Note: the PDK is modified. The flow below ran on ASAP7 with modified .lib files, in which the cells' delays, pin capacitances and power were randomly rescaled. The results are therefore not those of the original ASAP7. The other PDK files (.lef, .gds, wire RC) are unchanged.

<file path="config.mk">
export PLATFORM = asap7
export DESIGN_NAME = lfsr_rng_bounded
export DESIGN_NICKNAME = d
export VERILOG_FILES = /design/src/rtl/lfsr_rng_bounded.sv
export SDC_FILE = /design/constraint.sdc
export NUM_CORES = 1
export LEC_CHECK = 0
export BC_NLDM_LIB_FILES = /design/modified/asap7sc7p5t_AO_RVT_FF_nldm_211120.lib /design/modified/asap7sc7p5t_INVBUF_RVT_FF_nldm_220122.lib /design/modified/asap7sc7p5t_OA_RVT_FF_nldm_211120.lib /design/modified/asap7sc7p5t_SIMPLE_RVT_FF_nldm_211120.lib /design/modified/asap7sc7p5t_SEQ_RVT_FF_nldm_220123.lib
export BUFFER_PORTS_ARGS = -buffer_cell BUFx2_ASAP7_75t_R
export CAP_MARGIN = 30
export CELL_PAD_IN_SITES_DETAIL_PLACEMENT = 2
export CELL_PAD_IN_SITES_GLOBAL_PLACEMENT = 2
export CORE_MARGIN = 1
export CORE_UTILIZATION = 38
export CORNER = BC
export CTS_CLUSTER_SIZE = 14
export DETAILED_ROUTE_END_ITERATION = 8
export GPL_TIMING_DRIVEN = 0
export PLACE_DENSITY_LB_ADDON = 0.1
export SLEW_MARGIN = 20
export SYNTH_ARGS = -nofsm -noshare
export SYNTH_HDL_FRONTEND = slang
export SYNTH_SLANG_ARGS = --single-unit
</file>
<file path="constraint.sdc">
# times in ps, capacitances in fF
create_clock -name clk -period 194 [get_ports clk]
set_input_delay 9.7 -clock clk [delete_from_list [all_inputs] [get_ports clk]]
set_output_delay 9.7 -clock clk [all_outputs]
set_load 2 [all_outputs]
</file>
<file path="src/rtl/lfsr_rng_bounded.sv">
// lfsr_rng_bounded: Fibonacci LFSR random source with rejection sampling against an exclusive bound.
module lfsr_rng_bounded #(
  parameter int WIDTH = 8,
  parameter logic [WIDTH-1:0] TAPS = 8'hB8,
  parameter logic [WIDTH-1:0] SEED = 8'h80,
  parameter int MAX_TRIES = 16
) (
  input  logic             clk,
  input  logic             reset_n,
  input  logic             seed_load,
  input  logic [WIDTH-1:0] seed,
  input  logic             req,
  input  logic [WIDTH-1:0] bound,
  output logic             ready,
  output logic             rand_valid,
  output logic [WIDTH-1:0] rand_num,
  output logic             fail,
  input  logic             rand_ack
);
  localparam int TW = $clog2(MAX_TRIES + 1);
  localparam logic [1:0] IDLE = 2'd0, STEP = 2'd1, HOLD = 2'd2;
  logic [1:0] state;
  logic [WIDTH-1:0] lfsr, bound_q, cand;
  logic [TW-1:0] tries;
  logic hit, last;
  assign cand = {lfsr[WIDTH-2:0], ^(lfsr & TAPS)};
  assign hit = (bound_q == '0) || (cand < bound_q);
  assign last = tries == TW'(MAX_TRIES - 1);
  assign ready = state == IDLE;
  always_ff @(posedge clk or negedge reset_n) begin
    if (!reset_n) begin
      state <= IDLE;
      lfsr <= SEED;
      bound_q <= '0;
      tries <= '0;
      rand_num <= '0;
      rand_valid <= 1'b0;
      fail <= 1'b0;
    end else begin
      case (state)
        IDLE: begin
          if (seed_load) lfsr <= (seed == '0) ? SEED : seed;
          else if (req) begin
            bound_q <= bound;
            tries <= '0;
            state <= STEP;
          end
        end
        STEP: begin
          lfsr <= cand;
          if (hit) begin
            rand_num <= cand;
            rand_valid <= 1'b1;
            fail <= 1'b0;
            state <= HOLD;
          end else begin
            tries <= tries + 1'b1;
            // Exhausting the budget still produces a result, flagged by fail.
            if (last) begin
              rand_num <= '0;
              fail <= 1'b1;
              rand_valid <= 1'b1;
              state <= HOLD;
            end
          end
        end
        HOLD: begin
          if (rand_ack) begin
            rand_valid <= 1'b0;
            fail <= 1'b0;
            state <= IDLE;
          end
        end
        default: state <= IDLE;
      endcase
    end
  end
endmodule

</file>
<file path="asap7_excerpts/config.mk">
# Some lines of asap7/config.mk
# A value set with ?= is a default, which the design's own settings replace.
export DONT_USE_CELLS          = *x1p*_ASAP7* *xp*_ASAP7*
export DONT_USE_CELLS          += SDF* ICG*
export IO_PLACER_H             ?= M4
export IO_PLACER_V             ?= M5
export MIN_ROUTING_LAYER       ?= M2
export MIN_CLK_ROUTING_LAYER   ?= M4
export MAX_ROUTING_LAYER       ?= M7
</file>
<file path="asap7_excerpts/tech.lef">
# Some lines of asap7/lef/asap7_tech_1x_201209.lef
LAYER M2
  TYPE ROUTING ;
  DIRECTION HORIZONTAL ;
  WIDTH 0.018 ;
  PITCH 0.045 0.036 ;
END M2
LAYER M3
  TYPE ROUTING ;
  DIRECTION VERTICAL ;
  PITCH 0.036 ;
  WIDTH 0.018 ;
END M3
LAYER M4
  TYPE ROUTING ;
  DIRECTION HORIZONTAL ;
  PITCH 0.048 ;
  WIDTH 0.024 ;
END M4
LAYER M5
  TYPE ROUTING ;
  DIRECTION VERTICAL ;
  PITCH 0.048 ;
  WIDTH 0.024 ;
END M5
LAYER M6
  TYPE ROUTING ;
  DIRECTION HORIZONTAL ;
  PITCH 0.064 ;
  WIDTH 0.032 ;
END M6
LAYER M7
  TYPE ROUTING ;
  DIRECTION VERTICAL ;
  PITCH 0.064 ;
  WIDTH 0.032 ;
  TYPE ROUTING ;
  DIRECTION VERTICAL ;
END M7
# Some lines of asap7/lef/asap7sc7p5t_28_R_1x_220121a.lef
SITE asap7sc7p5t
  CLASS CORE ;
  SIZE 0.054 BY 0.270 ;
END asap7sc7p5t
</file>
<file path="asap7_excerpts/setRC.tcl">
# Some lines of asap7/setRC.tcl
# kohm/um and fF/um, for estimates until the routed wires are extracted.
set_layer_rc -layer M2 -resistance 4.62311E-02 -capacitance 1.84542E-01
set_layer_rc -layer M3 -resistance 3.63251E-02 -capacitance 1.53955E-01
set_layer_rc -layer M4 -resistance 2.03083E-02 -capacitance 1.89434E-01
set_layer_rc -layer M5 -resistance 1.93005E-02 -capacitance 1.71593E-01
set_layer_rc -layer M6 -resistance 1.18619E-02 -capacitance 1.76146E-01
set_layer_rc -layer M7 -resistance 1.25311E-02 -capacitance 1.47030E-01
set_wire_rc -signal -resistance 3.23151E-02 -capacitance 1.73323E-01
set_wire_rc -clock -resistance 5.13971E-02 -capacitance 1.44549E-01
</file>
<file path="asap7_excerpts/modified/cells.lib">
/* modified .lib (not the original values) */
/* Excerpt of the modified library that the flow read. It holds, for a selection of cell families,
   the type with the most instances after synthesis (run 1). It also covers part of the worst setup
   path after layout (run 1). Some of that path's arcs have their delay table, with only the index
   points near the path's slews and loads. Of an arc's conditions, only those that set its delay on
   the path are kept. Further tables are examples, with their first few index points only. All files
   have the units and conditions of the first. Everything else is left out. */
/* /design/modified/asap7sc7p5t_AO_RVT_FF_nldm_211120.lib (modified) */
library (asap7sc7p5t_AO_RVT_FF_nldm_211120) {
  delay_model : table_lookup;
  capacitive_load_unit (1,ff);
  leakage_power_unit : "1pW";
  time_unit : "1ps";
  voltage_unit : "1V";
  nom_voltage : 0.77;
  lu_table_template (delay_template_7x7_x1) {
    variable_1 : input_net_transition;
    variable_2 : total_output_net_capacitance;
  }
  power_lut_template (power_template_7x7_x1) {
    variable_1 : input_transition_time;
    variable_2 : total_output_net_capacitance;
  }
  cell (AO21x1_ASAP7_75t_R) {
    area : 0.08748;
    leakage_power () {
      value : 97.598;
    }
    pin (Y) {
      direction : output;
      function : "(A1 * A2) + (B)";
      internal_power () {
        related_pin : "B";
        when : "(!A1 * !A2)";
        rise_power (power_template_7x7_x1) {
          index_1 ("5, 10, 20");
          index_2 ("0.72, 1.44, 2.88");
          values ( \
            "0.198055, 0.207373, 0.215453", \
            "0.188545, 0.196212, 0.204576", \
            "0.182977, 0.189927, 0.19876" \
          );
        }
      }
    }
    pin (A1) {
      direction : input;
      capacitance : 0.508407;
    }
    pin (A2) {
      direction : input;
      capacitance : 0.520022;
    }
    pin (B) {
      direction : input;
      capacitance : 0.52026;
    }
  }
  cell (AO221x1_ASAP7_75t_R) {
    area : 0.1458;
    pin (Y) {
      direction : output;
      function : "(A1 * A2) + (B1 * B2) + (C)";
      timing () {
        related_pin : "A1";
        timing_sense : positive_unate;
        timing_type : combinational;
        when : "(A2 * B1 * !B2 * !C)";
        cell_fall (delay_template_7x7_x1) {
          index_1 ("10, 20, 40");
          index_2 ("0.72, 1.44");
          values ( \
            "12.8527, 14.3806", \
            "13.8604, 15.3833", \
            "15.4123, 16.9987" \
          );
        }
      }
      timing () {
        related_pin : "C";
        timing_sense : positive_unate;
        timing_type : combinational;
        when : "(A1 * !A2 * B1 * !B2)";
        cell_fall (delay_template_7x7_x1) {
          index_1 ("5, 10");
          index_2 ("0.72, 1.44");
          values ( \
            "12.5871, 14.1265", \
            "13.2619, 14.8069" \
          );
        }
      }
    }
    pin (A1) {
      direction : input;
      capacitance : 0.430006;
    }
    pin (A2) {
      direction : input;
      capacitance : 0.401974;
    }
    pin (B1) {
      direction : input;
      capacitance : 0.467757;
    }
    pin (B2) {
      direction : input;
      capacitance : 0.440821;
    }
    pin (C) {
      direction : input;
      capacitance : 0.438218;
    }
  }
}
/* /design/modified/asap7sc7p5t_INVBUF_RVT_FF_nldm_220122.lib (modified) */
library (asap7sc7p5t_INVBUF_RVT_FF_nldm_211120) {
  lu_table_template (delay_template_7x7_x1) {
    variable_1 : input_net_transition;
    variable_2 : total_output_net_capacitance;
  }
  cell (BUFx2_ASAP7_75t_R) {
    area : 0.0729;
    leakage_power () {
      value : 61.7548;
    }
    pin (Y) {
      direction : output;
      function : "A";
    }
    pin (A) {
      direction : input;
      capacitance : 0.478945;
    }
  }
  cell (BUFx4f_ASAP7_75t_R) {
    area : 0.11664;
    pin (Y) {
      direction : output;
      function : "A";
      timing () {
        related_pin : "A";
        timing_sense : positive_unate;
        timing_type : combinational;
        cell_fall (delay_template_7x7_x1) {
          index_1 ("5, 10, 20");
          index_2 ("5.76, 11.52");
          values ( \
            "8.25341, 10.3294", \
            "9.18379, 11.256", \
            "10.8429, 12.9234" \
          );
        }
      }
    }
    pin (A) {
      direction : input;
      capacitance : 0.904658;
    }
  }
  cell (INVx1_ASAP7_75t_R) {
    area : 0.04374;
    leakage_power () {
      value : 30.9854;
    }
    pin (Y) {
      direction : output;
      function : "!A";
      timing () {
        related_pin : "A";
        timing_sense : negative_unate;
        timing_type : combinational;
        cell_rise (delay_template_7x7_x1) {
          index_1 ("5, 10, 20");
          index_2 ("0.72, 1.44, 2.88");
          values ( \
            "4.68473, 6.46604, 9.95413", \
            "6.01789, 7.98289, 11.4553", \
            "7.90457, 10.5147, 14.6276" \
          );
        }
      }
    }
    pin (A) {
      direction : input;
      capacitance : 0.485438;
    }
  }
}
/* /design/modified/asap7sc7p5t_OA_RVT_FF_nldm_211120.lib (modified) */
library (asap7sc7p5t_OA_RVT_FF_nldm_211120) {
  lu_table_template (delay_template_7x7_x1) {
    variable_1 : input_net_transition;
    variable_2 : total_output_net_capacitance;
  }
  cell (OA211x2_ASAP7_75t_R) {
    area : 0.11664;
    pin (Y) {
      direction : output;
      function : "(A1 * B * C) + (A2 * B * C)";
      timing () {
        related_pin : "B";
        timing_sense : positive_unate;
        timing_type : combinational;
        when : "(A1 * A2 * C)";
        cell_fall (delay_template_7x7_x1) {
          index_1 ("5, 10");
          index_2 ("1.44, 2.88");
          values ( \
            "21.7353, 24.1823", \
            "23.0813, 25.5256" \
          );
        }
      }
    }
    pin (A1) {
      direction : input;
      capacitance : 0.405875;
    }
    pin (A2) {
      direction : input;
      capacitance : 0.427814;
    }
    pin (B) {
      direction : input;
      capacitance : 0.327763;
    }
    pin (C) {
      direction : input;
      capacitance : 0.335446;
    }
  }
  cell (OAI22x1_ASAP7_75t_R) {
    area : 0.1458;
    leakage_power () {
      value : 90.0585;
    }
    pin (Y) {
      direction : output;
      function : "(!A1 * !A2) + (!B1 * !B2)";
    }
    pin (A1) {
      direction : input;
      capacitance : 0.89823;
    }
    pin (A2) {
      direction : input;
      capacitance : 1.00139;
    }
    pin (B1) {
      direction : input;
      capacitance : 0.828292;
    }
    pin (B2) {
      direction : input;
      capacitance : 0.936945;
    }
  }
}
/* /design/modified/asap7sc7p5t_SIMPLE_RVT_FF_nldm_211120.lib (modified) */
library (asap7sc7p5t_SIMPLE_RVT_FF_nldm_250407) {
  lu_table_template (delay_template_7x7) {
    variable_1 : input_net_transition;
    variable_2 : total_output_net_capacitance;
  }
  power_lut_template (power_template_7x7) {
    variable_1 : input_transition_time;
    variable_2 : total_output_net_capacitance;
  }
  cell (AND3x1_ASAP7_75t_R) {
    area : 0.08748;
    cell_leakage_power : 95.4338;
    leakage_power () {
      value : 95.4338;
    }
    pin (Y) {
      direction : output;
      function : "(A * B * C)";
      timing () {
        related_pin : "A";
        timing_sense : positive_unate;
        timing_type : combinational;
        cell_rise (delay_template_7x7) {
          index_1 ("5, 10, 20");
          index_2 ("0.72, 1.44, 2.88");
          values ( \
            "12.1861, 14.1667, 17.5486", \
            "13.1577, 15.1272, 18.5039", \
            "15.0834, 17.0633, 20.4506" \
          );
        }
      }
    }
    pin (A) {
      direction : input;
      capacitance : 0.529191;
    }
    pin (B) {
      direction : input;
      capacitance : 0.496082;
    }
    pin (C) {
      direction : input;
      capacitance : 0.522788;
    }
  }
  cell (MAJx2_ASAP7_75t_R) {
    area : 0.13122;
    cell_leakage_power : 185.336;
    leakage_power () {
      value : 185.336;
    }
    pin (Y) {
      direction : output;
      function : "(A * B) + (A * C) + (B * C)";
      timing () {
        related_pin : "A";
        timing_sense : positive_unate;
        timing_type : combinational;
        cell_rise (delay_template_7x7) {
          index_1 ("5, 10");
          index_2 ("1.44, 2.88");
          values ( \
            "11.5546, 13.3423", \
            "12.5588, 14.3437" \
          );
        }
      }
    }
    pin (A) {
      direction : input;
      capacitance : 0.52147;
    }
    pin (B) {
      direction : input;
      capacitance : 0.988053;
    }
    pin (C) {
      direction : input;
      capacitance : 0.850877;
    }
  }
  cell (NAND2x1_ASAP7_75t_R) {
    area : 0.08748;
    cell_leakage_power : 51.8462;
    leakage_power () {
      value : 51.8462;
    }
    pin (Y) {
      direction : output;
      function : "(!A) + (!B)";
      timing () {
        related_pin : "A";
        timing_sense : negative_unate;
        timing_type : combinational;
        cell_rise (delay_template_7x7) {
          index_1 ("5, 10, 20");
          index_2 ("0.72, 1.44");
          values ( \
            "6.04885, 7.61062", \
            "7.3273, 8.8984", \
            "9.58955, 11.4589" \
          );
        }
      }
    }
    pin (A) {
      direction : input;
      capacitance : 0.830815;
    }
    pin (B) {
      direction : input;
      capacitance : 0.832023;
    }
  }
  cell (NOR2x1_ASAP7_75t_R) {
    area : 0.08748;
    cell_leakage_power : 38.992;
    leakage_power () {
      value : 38.992;
    }
    pin (Y) {
      direction : output;
      function : "(!A * !B)";
      timing () {
        related_pin : "A";
        timing_sense : negative_unate;
        timing_type : combinational;
        cell_rise (delay_template_7x7) {
          index_1 ("5, 10");
          index_2 ("0.72, 1.44, 2.88");
          values ( \
            "5.90341, 7.54702, 10.7617", \
            "6.96379, 8.65986, 11.8906" \
          );
        }
      }
      internal_power () {
        related_pin : "B";
        rise_power (power_template_7x7) {
          index_1 ("5, 10, 20");
          index_2 ("0.72, 1.44, 2.88");
          values ( \
            "0.938271, 0.959954, 0.977394", \
            "0.914163, 0.932145, 0.955843", \
            "0.909903, 0.919027, 0.93414" \
          );
        }
      }
    }
    pin (A) {
      direction : input;
      capacitance : 1.07855;
    }
    pin (B) {
      direction : input;
      capacitance : 1.09315;
    }
  }
  cell (OR3x1_ASAP7_75t_R) {
    area : 0.08748;
    cell_leakage_power : 83.7277;
    leakage_power () {
      value : 83.7277;
    }
    pin (Y) {
      direction : output;
      function : "(A) + (B) + (C)";
      timing () {
        related_pin : "A";
        timing_sense : positive_unate;
        timing_type : combinational;
        cell_rise (delay_template_7x7) {
          index_1 ("5, 10, 20");
          index_2 ("0.72, 1.44");
          values ( \
            "9.48625, 11.4628", \
            "10.8226, 12.8016", \
            "12.6479, 14.6555" \
          );
        }
      }
    }
    pin (A) {
      direction : input;
      capacitance : 0.457587;
    }
    pin (B) {
      direction : input;
      capacitance : 0.429231;
    }
    pin (C) {
      direction : input;
      capacitance : 0.452388;
    }
  }
  cell (TIEHIx1_ASAP7_75t_R) {
    area : 0.04374;
    cell_leakage_power : 0.691877;
    leakage_power () {
      value : 0.691877;
    }
    pin (H) {
      direction : output;
      function : "1";
    }
  }
  cell (XNOR2x1_ASAP7_75t_R) {
    area : 0.17496;
    cell_leakage_power : 174.01;
    leakage_power () {
      value : 174.01;
    }
    pin (Y) {
      direction : output;
      function : "(A * B) + (!A * !B)";
      timing () {
        related_pin : "B";
        timing_sense : positive_unate;
        timing_type : combinational;
        when : "A";
        cell_fall (delay_template_7x7) {
          index_1 ("40, 80, 160");
          index_2 ("0.72, 1.44");
          values ( \
            "17.3587, 18.7882", \
            "22.091, 23.5842", \
            "28.6832, 30.3094" \
          );
        }
      }
    }
    pin (A) {
      direction : input;
      capacitance : 1.29454;
    }
    pin (B) {
      direction : input;
      capacitance : 1.30841;
    }
  }
}
/* /design/modified/asap7sc7p5t_SEQ_RVT_FF_nldm_220123.lib (modified) */
library (asap7sc7p5t_SEQ_RVT_FF_nldm_220123) {
  lu_table_template (delay_template_7x7) {
    variable_1 : input_net_transition;
    variable_2 : total_output_net_capacitance;
  }
  power_lut_template (passive_power_template_7x1) {
    variable_1 : input_transition_time;
  }
  cell (DFFASRHQNx1_ASAP7_75t_R) {
    area : 0.37908;
    leakage_power () {
      value : 242.152;
    }
    pin (QN) {
      direction : output;
      function : "IQN";
      timing () {
        related_pin : "CLK";
        timing_sense : non_unate;
        timing_type : rising_edge;
        cell_fall (delay_template_7x7) {
          index_1 ("5, 10");
          index_2 ("5.76, 11.52");
          values ( \
            "54.1343, 69.0487", \
            "55.6079, 70.5217" \
          );
        }
      }
    }
    pin (CLK) {
      direction : input;
      capacitance : 0.362269;
      internal_power () {
        when : "(!D * !RESETN * !SETN * !QN)";
        rise_power (passive_power_template_7x1) {
          index_1 ("5, 10, 20");
          values ( \
            "0.478335, 0.471414, 0.46471" \
          );
        }
      }
    }
    pin (D) {
      direction : input;
      capacitance : 0.448869;
    }
    pin (RESETN) {
      direction : input;
      capacitance : 0.578094;
    }
    pin (SETN) {
      direction : input;
      capacitance : 0.838411;
    }
    ff (IQN,IQNN) {
      clear : "!SETN";
      clocked_on : "CLK";
      next_state : "!D";
      preset : "!RESETN";
    }
  }
}
</file>
Results with the modified .lib:
-- Cells and area after synthesis (run 1), for the excerpt's cell types
- cells by type (library cell ; count ; total area (µm²)):
    DFFASRHQNx1 ; 33 ; 12.510
    INVx1 ; 28 ; 1.225
    AO21x1 ; 25 ; 2.187
    NOR2x1 ; 18 ; 1.575
    AND3x1 ; 12 ; 1.050
    OAI22x1 ; 8 ; 1.166
    BUFx2 ; 7 ; 0.510
    AO221x1 ; 5 ; 0.729
    XNOR2x1 ; 4 ; 0.700
    OA211x2 ; 3 ; 0.350
    NAND2x1 ; 3 ; 0.262
    OR3x1 ; 3 ; 0.262
    MAJx2 ; 1 ; 0.131
    BUFx4f ; 1 ; 0.117
    TIEHIx1 ; 1 ; 0.044
    other types (15) ; 36 ; 4.082
    all cells ; 188 ; 26.900

-- Worst setup path after layout (run 1), arc by arc
Loads are pin plus wire capacitance. Wire resistance can move a delay away from a plain table lookup.
- kind: register to register
- clock arrival at the launching flip-flop: 18.2 ps
- arcs (library cell ; arc ; edge in and out ; input wire delay (ps) ; slew at the input (ps) ; fanout ; load (fF) ; cell delay (ps)):
    DFFASRHQNx1 ; CLK -> QN ; rise -> fall ; 0.0 ; 10.0 ; 5 ; 5.80 ; 55.3
    XNOR2x1 ; B -> Y ; fall -> fall ; 0.9 ; 40.3 ; 1 ; 0.50 ; 17.0
    OA211x2 ; B -> Y ; fall -> fall ; 0.1 ; 9.4 ; 3 ; 1.69 ; 23.3
    AO221x1 ; A1 -> Y ; fall -> fall ; 0.1 ; 10.1 ; 1 ; 0.65 ; 12.7
    AO221x1 ; C -> Y ; fall -> fall ; 0.1 ; 5.2 ; 1 ; 1.29 ; 13.8
    BUFx6f ; A -> Y ; fall -> fall ; 0.1 ; 7.0 ; 10 ; 7.31 ; 7.5
    AO21x1 ; A1 -> Y ; fall -> fall ; 0.9 ; 6.5 ; 1 ; 1.32 ; 9.8
    BUFx4f ; A -> Y ; fall -> fall ; 0.2 ; 6.1 ; 8 ; 7.67 ; 8.7
    OAI22x1 ; B1 -> Y ; fall -> rise ; 0.9 ; 8.2 ; 1 ; 0.71 ; 8.3
- arrival time: 177.9 ps
- data required time: 198.7 ps
- path slack: 20.8 ps

Results with the modified .lib:
==> qor.csv, run 1 <==
metric;value;unit
slowest stage cell, crit path;DFFASRHQNx1;
Final setup viols;0;
Max Slew Vio Count;0;
worst path bufs/invs;2;
crit share post-route;89.3;%
Post-CTS Setup Inserts;0;
Via Count;2002;
Required @ worst endpoint;199;ps
Final min period;173;ps
Crit Path Max Fanout;10;
post-layout total power;1.68;mW
area taken by multi-input logic gates;12.3;µm²
run status;completed;
most frequent CP cell;AO221x1;
Max Clk Rate;5770;MHz
fraction of layout cells with a size suffix above 1;34.1;%
largest net degree at the start of global routing;32;
synth-to-layout area growth;28.1;%
clock tree sinks;33;
H-Tree Depth;2;
CP delay by family, top;compound AO/OA/AOI/OAI gates;
Initial Util;39.7;%
kind of end point of the critical path;register;
global-route wire length before repair;1020;µm
Rows;30;
DRT iter0 DRCs;27;
library cells used by synthesis;30;
design area;34.5;µm²
drc violations;0;
Post-Place Cell Area;32.2;µm²
clock-pin slew on the worst setup and hold paths;10;ps
Total Routing Usage GR;7.52;%
power per cell area;48700;nW/µm²
Clock Tree Buf Depth;2;
startpoint types;register;
number of nets in the layout;300;
# IOs;32;
peak supply drop;0.00703;V
worst stage delay on the critical path;55;ps
CTS resizes;0;
Root Driver;BUFx2;
die area;108;µm²
worst slew pin tran;47.0;ps
drt wl/cell;1.87;µm
core area;67.8;µm²
YS warnings;1;
Post-CTS Hold Fix Bufs;22;
Remaining Overflow, GRT;0;
drt total wl;633;µm
chip height;10.4;µm
Setup TNS;0;ps
Synth Register Bits;33;
Slew HR;85.3;%
Lkg Pwr;16.6;nW
storage element area;12.5;µm²
final-report hold violation count;0;
drt pass-1 iters;3;
Ant. Diodes;0;
CTS tree;built;
commonest non-fill, non-tap cells in the layout;BUFx2, DFFASRHQNx1, TIEHIx1;
Final ANT Viol Nets;0;
Max-cap violations;0;
number of global-route vias before repair;2065;
area of the mapped netlist;26.9;µm²
leading cell type in the layout, fill and taps excluded;BUFx2;
Worst-Skew Late Latency;18;ps
min-delay worst type;input pin to asynchronous set/reset pin;
drt via density;5.91;
RSZ-0062 raised after global routing;false;
HPWL after DPL;455;µm
CP Data Arrival Time;178;ps
port buffer count;30;
Layout Skew;1.38;ps
sequential share of the synthesized area;46.5;%
GPL Wtd Cong;0.526;
Die W;10.4;µm
crit path kind;register to register;
syn_area_per_cell;0.143;µm²
Mapped Cells;188;
fillcell total;494;
worst-path cell chain;XNOR2x1 -> OA211x2 -> AO221x1 -> AO221x1 -> BUFx6f -> AO21x1 -> BUFx4f -> OAI22x1;
clock buffer count from CTS;5;
==> flip-flops by register name, indices dropped and copies added (netlist names) <==
| name | flops |
|---|---|
| state | 2 |
| rand_num | 8 |
| bound_q | 8 |
| rand_valid | 1 |
| lfsr | 8 |
| tries | 5 |
| fail | 1 |
==> worst reg2reg max path, stage delays in order, from the launching register on <==
cell,delay [ps]
DFFASRHQNx1,55
XNOR2x1,18
OA211x2,23
AO221x1,13
AO221x1,14
BUFx6f,8
AO21x1,11
BUFx4f,9
OAI22x1,9
==> area by class of cell <==
class                           count  area share [%]
Tap cell                           60            5.08
Tie cell                           33            4.19
Inverter                           28            3.55
Sequential cell                    33            36.3
Timing Repair Buffer               52            11.0
Clock buffer                        7            1.78
Multi-Input combinational cell    117            35.8
Buffer                              9            2.24
==> power breakdown <==
group	internal (mW)	switching (mW)
Clock	0.0745	0.0672
Combinational	0.512	0.343
Sequential	0.563	0.118
Total	1.15	0.528
==> routing by layer <==
| layer | share of wire, % | up-vias | GRT usage, % | wire, µm |
|---|---|---|---|---|
| M1 | - | 779 | - | - |
| M4 | 6.0 | 17 | 2.48 | 38 |
| M3 | 51 | 86 | 16.0 | 324 |
| M7 | 0 | - | 0 | 0 |
| M2 | 40 | 1120 | 15.9 | 251 |
| M5 | 2.7 | 0 | 2.19 | 17 |
| M6 | 0 | 0 | 0 | 0 |
==> stage by stage <==
stage	util, %	hold WS [ps]	worst slack (ps)	cells
floorplan	-	-15.1	32.4	220
global placement	47.5	11.1	21.9	310
detailed placement	47.5	10.9	22.0	310
CTS	50.8	0.731	19.8	339
global route	50.8	2.01	15.5	339
finish	50.8	3.14	20.8	339
==> cells in the mapped netlist <==
library cell	count	share of area [%]
AND2x2	7	2.3
AND3x1	12	3.9
AND4x1	4	1.5
AND4x2	2	0.87
AO21x1	25	8.1
AO221x1	5	2.7
AO22x1	2	0.98
AO32x1	1	0.43
AOI21x1	3	1.3
BUFx2	7	1.9
BUFx4f	1	0.43
BUFx6f	1	0.54
DFFASRHQNx1	33	47
INVx1	28	4.6
MAJx2	1	0.49
NAND2x1	3	0.98
NOR2x1	18	5.9
OA211x2	3	1.3
OA21x2	7	2.7
OA22x2	2	1.1
OAI22x1	8	4.3
OR2x2	1	0.33
OR3x1	3	0.98
OR3x2	1	0.38
OR4x1	1	0.38
TIEHIx1	1	0.16
XNOR2x1	4	2.6
XNOR2x2	2	1.2
XOR2x1	1	0.65
XOR2x2	1	0.60
==> cell families (layout without fill, tap and decap cells) <==
kind of cell    after synthesis  in the layout  synth area share (%)
compound gates               56             56                  22.9
other cells                   1             33                 0.163
xor+xnor                      8              8                  5.04
simple gates                 52             52                  17.5
buf+inv                      37             96                  7.43
flops                        33             33                  46.5
fa+ha+maj                     1              1                 0.488
==> final timing paths <==
kind | start | endpoint | slack, ps | cells past startpoint
setup / recovery | lfsr[5] | rand_num[3] | 21 | 8
hold / removal | reset_n | lfsr[7] | 3 | 5
setup reg to reg | lfsr[5] | rand_num[3] | 21 | 8
hold reg to reg | rand_num[4] | rand_num[4] | 34 | 1
max in group asynchronous | reset_n | tries[0] | 165 | 5
min in group clk | bound[5] | bound_q[5] | 5 | 4
No activity file was read; power rests on OpenSTA's default activity.
==> inputs of run 2 (changes only) <==
--- a/config.mk
+++ b/config.mk
@@ -11,7 +11,7 @@
 export CELL_PAD_IN_SITES_DETAIL_PLACEMENT = 2
 export CELL_PAD_IN_SITES_GLOBAL_PLACEMENT = 2
 export CORE_MARGIN = 1
-export CORE_UTILIZATION = 38
+export CORE_UTILIZATION = 41
 export CORNER = BC
 export CTS_CLUSTER_SIZE = 14
 export DETAILED_ROUTE_END_ITERATION = 8
==> constraint.sdc (replaced) <==
# times in ps, capacitances in fF
create_clock -name clk -period 220 [get_ports clk]
set_input_delay 11 -clock clk [delete_from_list [all_inputs] [get_ports clk]]
set_output_delay 11 -clock clk [all_outputs]
set_load 2 [all_outputs]
Results with the modified .lib:
==> run 2 against run 1 <==
Net effect: via count grew 0.60%; non-clock buffer count shrank 3; register-to-register slack gained 25 ps; cell count shrank 1.5%; clock skew grew 0.22 ps; sequential cell count is the same; first-iteration DRC count grew 48%; critical path type unchanged; largest cell class unchanged.
==> qor.csv, run 2 (synthesis results as in run 1) <==
metric;value;unit;change
drt total wl;654;µm;+3.3%
CP Data Arrival Time;180;ps;+2 ps
Top Registers;bound_q: 8 flops, lfsr: 8 flops, rand_num: 8 flops;;
WHS Path Cells;3;;
leading cell type in the layout, fill and taps excluded;BUFx2;;
storage element area;12.5;µm²;unchanged
CP delay by family, top;compound AO/OA/AOI/OAI gates;;
number of nets in the layout;297;;-1.0%
hold slack;1.38;ps;-1.76 ps
slowest stage cell, crit path;DFFASRHQNx1;;
drt via density;6.03;;+2.1%
worst path bufs/invs;1;;-1
final-report hold violation count;0;;unchanged
Setup TNS;0;ps;unchanged
Max-cap violations;0;;unchanged
Final min period;174;ps;+1.10 ps
drc violations;0;;unchanged
most frequent CP cell;AO221x1;;
Psw;0.475;mW;-10%
fillcell total;456;;-7.7%
global-route wire length before repair;996;µm;-2.5%
Die W;10.1;µm;-3.0%
Ant. Diodes;0;;unchanged
chip height;10.1;µm;-3.0%
Crit Path Max Fanout;10;;unchanged
Root Driver;BUFx2;;
drt wl/cell;1.96;µm;+4.9%
Rows;29;;-3.3%
clock-pin slew on the worst setup and hold paths;10;ps;about the same
CTS tree;built;;
register share of total power;40.6;%;about the same
core area;63.0;µm²;-7.1%
R2R Path Start;lfsr[5];;
M2 Wirelength;246;µm;-2.0%
min-delay worst type;input pin to register;;
fraction of layout cells with a size suffix above 1;33.3;%;-0.72 points
run status;completed;;
crit share post-route;79.2;%;-10 points
Total Routing Usage GR;7.94;%;+0.42 points
Worst-Skew Late Latency;19;ps;about the same
M4 WL post-DR;42;µm;+11%
worst reg2reg endpoint;rand_valid;;
# IOs;32;;unchanged
worst stage delay on the critical path;56;ps;about the same
RSZ-0062 raised after global routing;false;;
worst reg-to-reg path cell count;7;;-1
crit path kind;register to register;;
clock buffer count from CTS;5;;unchanged
startpoint types;register;;
Max Slew Vio Count;0;;unchanged
port buffer count;30;;unchanged
Sw Share;31.9;%;+0.45 points
commonest non-fill, non-tap cells in the layout;BUFx2, DFFASRHQNx1, TIEHIx1;;
Worst Hold Launch;bound[1];;
H-Tree Depth;2;;unchanged
Required @ worst endpoint;226;ps;+27 ps
power per cell area;43500;nW/µm²;-11%
clock network power share;8.5;%;about the same
Layout Skew;1.60;ps;+0.219 ps
Comb power frac;50.9;%;about the same
drt pass-1 iters;4;;+1
synth-to-layout area growth;27.0;%;
M3 wire length;348;µm;+7.4%
DRT iter0 DRCs;40;;+48%
number of global-route vias before repair;2016;;-2.4%
Lkg Pwr;16.5;nW;-0.56%
clock tree sinks;33;;unchanged
Remaining Overflow, GRT;0;;unchanged
peak supply drop;0.00724;V;+2.9%
Max Clk Rate;5740;MHz;-0.63%
Via Count;2014;;+0.60%
largest net degree at the start of global routing;26;;-19%
area taken by multi-input logic gates;12.3;µm²;unchanged
Final setup viols;0;;unchanged
setup slack, reg-to-reg;46;ps;+25 ps
worst-path cell chain;XNOR2x1 -> OA211x2 -> AO221x1 -> AO221x1 -> BUFx6f -> AOI21x1 -> AO21x1;;
Slew HR;85.9;%;+0.62 points
Int Pwr;1.01;mW;-12%
worst slew pin tran;45.0;ps;-1.97 ps
HPWL after DPL;466;µm;+2.4%
Clock Tree Buf Depth;2;;unchanged
WHS Endpoint;bound_q[1];;
Initial Util;42.7;%;+3.0 points
die area;102;µm²;-5.9%
GPL Wtd Cong;0.508;;-3.4%
kind of end point of the critical path;register;;
Final ANT Viol Nets;0;;unchanged
run 2: cell types whose count changed in the layout (fill, tap and decap cells not counted), sizes merged:
| cell | before | now |
|---|---|---|
| BUF | 68 | 65 |
run 2: worst register-to-register path: cells and delay by family, from the launching register on:
family	cells	stage delay (ps)
buffers and inverters	1	8
XOR/XNOR	1	18
AO/OA/AOI/OAI	5	80
flip-flops	1	56
run 2: per-layer routing:
layer / GRT usage (%) / share of wire, %
M2: 16.4 / 38
M3: 17.3 / 53
M4: 2.39 / 6.4
M5: 2.41 / 2.6
M6: 0 / 0
M7: 0 / 0
run 2: power by group through the flow:
stage,clock (mW),sequential (mW),combinational (mW)
CTS,0.129,0.603,0.755
global route,0.136,0.611,0.787
floorplan,0,0.589,0.635
global placement,0,0.604,0.736
detailed placement,0,0.609,0.748
finish,0.127,0.603,0.757
run 2: per-stage QoR:
step | area, µm² | setup WS (ps) | utilization, % | instances | power [mW]
after floorplan | 28.3 | 58.4 | - | 220 | 1.22
after global placement | 32.2 | 47.8 | 51.1 | 308 | 1.34
after detailed placement | 32.2 | 46.6 | 51.1 | 308 | 1.36
after CTS | 33.7 | 45.5 | 53.6 | 328 | 1.49
after global routing | 34.2 | 40.8 | 54.2 | 334 | 1.53
final | 34.2 | 45.7 | 54.2 | 334 | 1.49
run 2: how the worst max path moves through the flow:
stage                       start     endpoint  slack (ps)  depth (start not counted)
after floorplan           lfsr[5]  rand_num[6]          58                          8
after global placement    lfsr[5]   rand_valid          48                          7
after detailed placement  lfsr[5]  rand_num[6]          47                          8
after CTS                 lfsr[5]   rand_valid          45                          7
after global routing      lfsr[5]  rand_num[6]          41                          8
final                     lfsr[5]   rand_valid          46                          7
run 2: timing repair:
item                                    4_1_cts  5_1_grt
hold buffers                                 13        6
setup buffers                                 0        0
resized for setup                             0        0
endpoints found under the hold margin        42        6
endpoints found under the setup margin        0        0
run 2: layout make-up:
cell class / count / share of cell area [%]
Sequential cell: 33 / 36.6
Multi-Input combinational cell: 117 / 36.1
Timing Repair Buffer: 49 / 10.5
Tap cell: 58 / 4.95
Tie cell: 33 / 4.22
Inverter: 28 / 3.58
Buffer: 9 / 2.26
Clock buffer: 7 / 1.79
==> inputs of run 3 (changes only) <==
--- a/config.mk
+++ b/config.mk
@@ -11,7 +11,7 @@
 export CELL_PAD_IN_SITES_DETAIL_PLACEMENT = 2
 export CELL_PAD_IN_SITES_GLOBAL_PLACEMENT = 2
 export CORE_MARGIN = 1
-export CORE_UTILIZATION = 41
+export CORE_UTILIZATION = 38
 export CORNER = BC
 export CTS_CLUSTER_SIZE = 14
 export DETAILED_ROUTE_END_ITERATION = 8
==> constraint.sdc (replaced) <==
# times in ps, capacitances in fF
create_clock -name clk -period 170 [get_ports clk]
set_input_delay 8.5 -clock clk [delete_from_list [all_inputs] [get_ports clk]]
set_output_delay 8.5 -clock clk [all_outputs]
set_load 2 [all_outputs]
Results with the modified .lib:
==> run 3 against run 2 <==
Net effect: cell count rose by 4.8%; clock skew decreased by 0.15 ps; worst hold slack better by 1.3 ps; combinational power rose by 43%; critical endpoint is now rand_num[7]; largest power group unchanged.
==> qor.csv, run 3 (synthesis results as in run 1) <==
metric;value;unit;change
run status;completed;;
crit path kind;register to register;;
fillcell total;505;;+11%
Layout Skew;1.44;ps;-0.154 ps
synth-to-layout area growth;31.6;%;
peak supply drop;0.00858;V;+19%
R2R Path Start;lfsr[1];;
largest net degree at the start of global routing;33;;+27%
Post-Place Cell Area;32.2;µm²;+0.18%
# IOs;32;;unchanged
RSZ-0062 raised after global routing;false;;
number of nets in the layout;311;;+4.7%
Rows;30;;+3.4%
final-report hold violation count;0;;unchanged
CTS resizes;0;;unchanged
Slew HR;84.7;%;-1.2 points
core area;67.8;µm²;+7.6%
DRT iter0 DRCs;35;;-13%
drt wl/cell;1.86;µm;-4.9%
Top Registers;bound_q: 8 flops, lfsr: 8 flops, rand_num: 8 flops;;
Worst-Skew Late Latency;18;ps;about the same
Critical Path Start;lfsr[1];;
port buffer count;30;;unchanged
Max Slew Vio Count;0;;unchanged
final setup margin;4.72;ps;-41.0 ps
HPWL after DPL;455;µm;-2.4%
drt pass-1 iters;3;;-1
Root Driver;BUFx2;;
Max Clk Rate;6050;MHz;+5.5%
worst slew pin tran;48.9;ps;+3.85 ps
Final ANT Viol Nets;0;;unchanged
Final min period;165;ps;-9.01 ps
chip height;10.4;µm;+3.1%
Clock Tree Buf Depth;2;;unchanged
Lkg Pwr;17.1;nW;+4.2%
hold slack;2.71;ps;+1.34 ps
Ant. Diodes;0;;unchanged
crit share post-route;97.2;%;+18 points
CTS tree;built;;
Initial Util;39.7;%;-3.0 points
commonest non-fill, non-tap cells in the layout;BUFx2, DFFASRHQNx1, TIEHIx1;;
die area;108;µm²;+6.3%
min-delay worst type;input pin to asynchronous set/reset pin;;
worst reg2reg endpoint;rand_num[7];;
Total Routing Usage GR;7.67;%;-0.28 points
final core utilization;52.2;%;-2.0 points
Remaining Overflow, GRT;0;;unchanged
fraction of layout cells with a size suffix above 1;36.6;%;+3.2 points
Required @ worst endpoint;174;ps;-51 ps
leading cell type in the layout, fill and taps excluded;BUFx2;;
Crit Path Max Fanout;10;;unchanged
clock tree sinks;33;;unchanged
dpl ws;-2.04;ps;-48.6 ps
number of global-route vias before repair;2085;;+3.4%
design area;35.4;µm²;+3.6%
H-Tree Depth;2;;unchanged
startpoint types;register;;
CP Data Arrival Time;170;ps;-10 ps
Via Count;2009;;-0.25%
placed cell count;310;;+0.65%
Die W;10.4;µm;+3.1%
Layout Cells excl Fill;350;;+4.8%
Max-cap violations;0;;unchanged
worst reg-to-reg path cell count;7;;unchanged
drt total wl;652;µm;-0.31%
setup slack, reg-to-reg;5;ps;-41 ps
drc violations;0;;unchanged
Final setup viols;0;;unchanged
drt via density;5.74;;-4.8%
clock buffer count from CTS;5;;unchanged
power per cell area;56200;nW/µm²;+29%
global-route wire length before repair;1040;µm;+4.4%
kind of end point of the critical path;register;;
clock-pin slew on the worst setup and hold paths;10;ps;about the same
GPL Wtd Cong;0.526;;+3.5%
run 3: repair_timing:
item | in CTS | in global routing
hold buffers | 23 | 0
setup buffers | 4 | 6
endpoints found under the hold margin | 42 | 0
endpoints found under the setup margin | 9 | 10
run 3: cell type report:
type | count | area [µm²] | share of cell area [%]
sequential | 33 | 12.5 | 35.3
timing repair buffer | 63 | 4.74 | 13.4
clock buffer | 7 | 0.612 | 1.73
tie | 33 | 1.44 | 4.08
inverter | 28 | 1.22 | 3.46
multi-input combinational | 117 | 12.3 | 34.9
buffer | 9 | 0.773 | 2.18
tap | 60 | 1.75 | 4.94
run 3: routing by layer:
metal / up-vias / GRT usage, % / wire length, µm
M7: - / 0 / 0
M6: 0 / 0 / 0
M5: 0 / 2.19 / 15
M4: 15 / 2.33 / 32
M3: 75 / 16.6 / 348
M2: 1118 / 16.0 / 256
M1: 801 / - / -
run 3: critical path: stages, from the launching register on:
cell,delay [ps]
DFFASRHQNx1,50
XNOR2x2,20
OA21x2,13
AND4x2,19
AO221x1,11
BUFx6f,8
AOI21x1,14
OAI22x1,12
run 3: where the power goes:
| part | internal (mW) | switching (mW) |
|---|---|---|
| clock network | 0.0850 | 0.0754 |
| registers | 0.643 | 0.100 |
| logic | 0.647 | 0.438 |
| total | 1.37 | 0.614 |
run 3: worst max-delay path by stage:
stage | end | slack, ps
after floorplan | rand_num[6] | 8
after global placement | rand_valid | -2
after detailed placement | rand_num[7] | -2
after CTS | rand_valid | 0.2
after global routing | rand_valid | 1
final | rand_num[7] | 5
run 3: stage by stage:
| step | setup TNS, ps | power, mW |
|---|---|---|
| after detailed placement | -11.8 | 1.75 |
| after CTS | 0 | 1.95 |
| after global placement | -10.8 | 1.74 |
| after floorplan | 0 | 1.58 |
| after global routing | 0 | 2.06 |
| final | 0 | 1.99 |
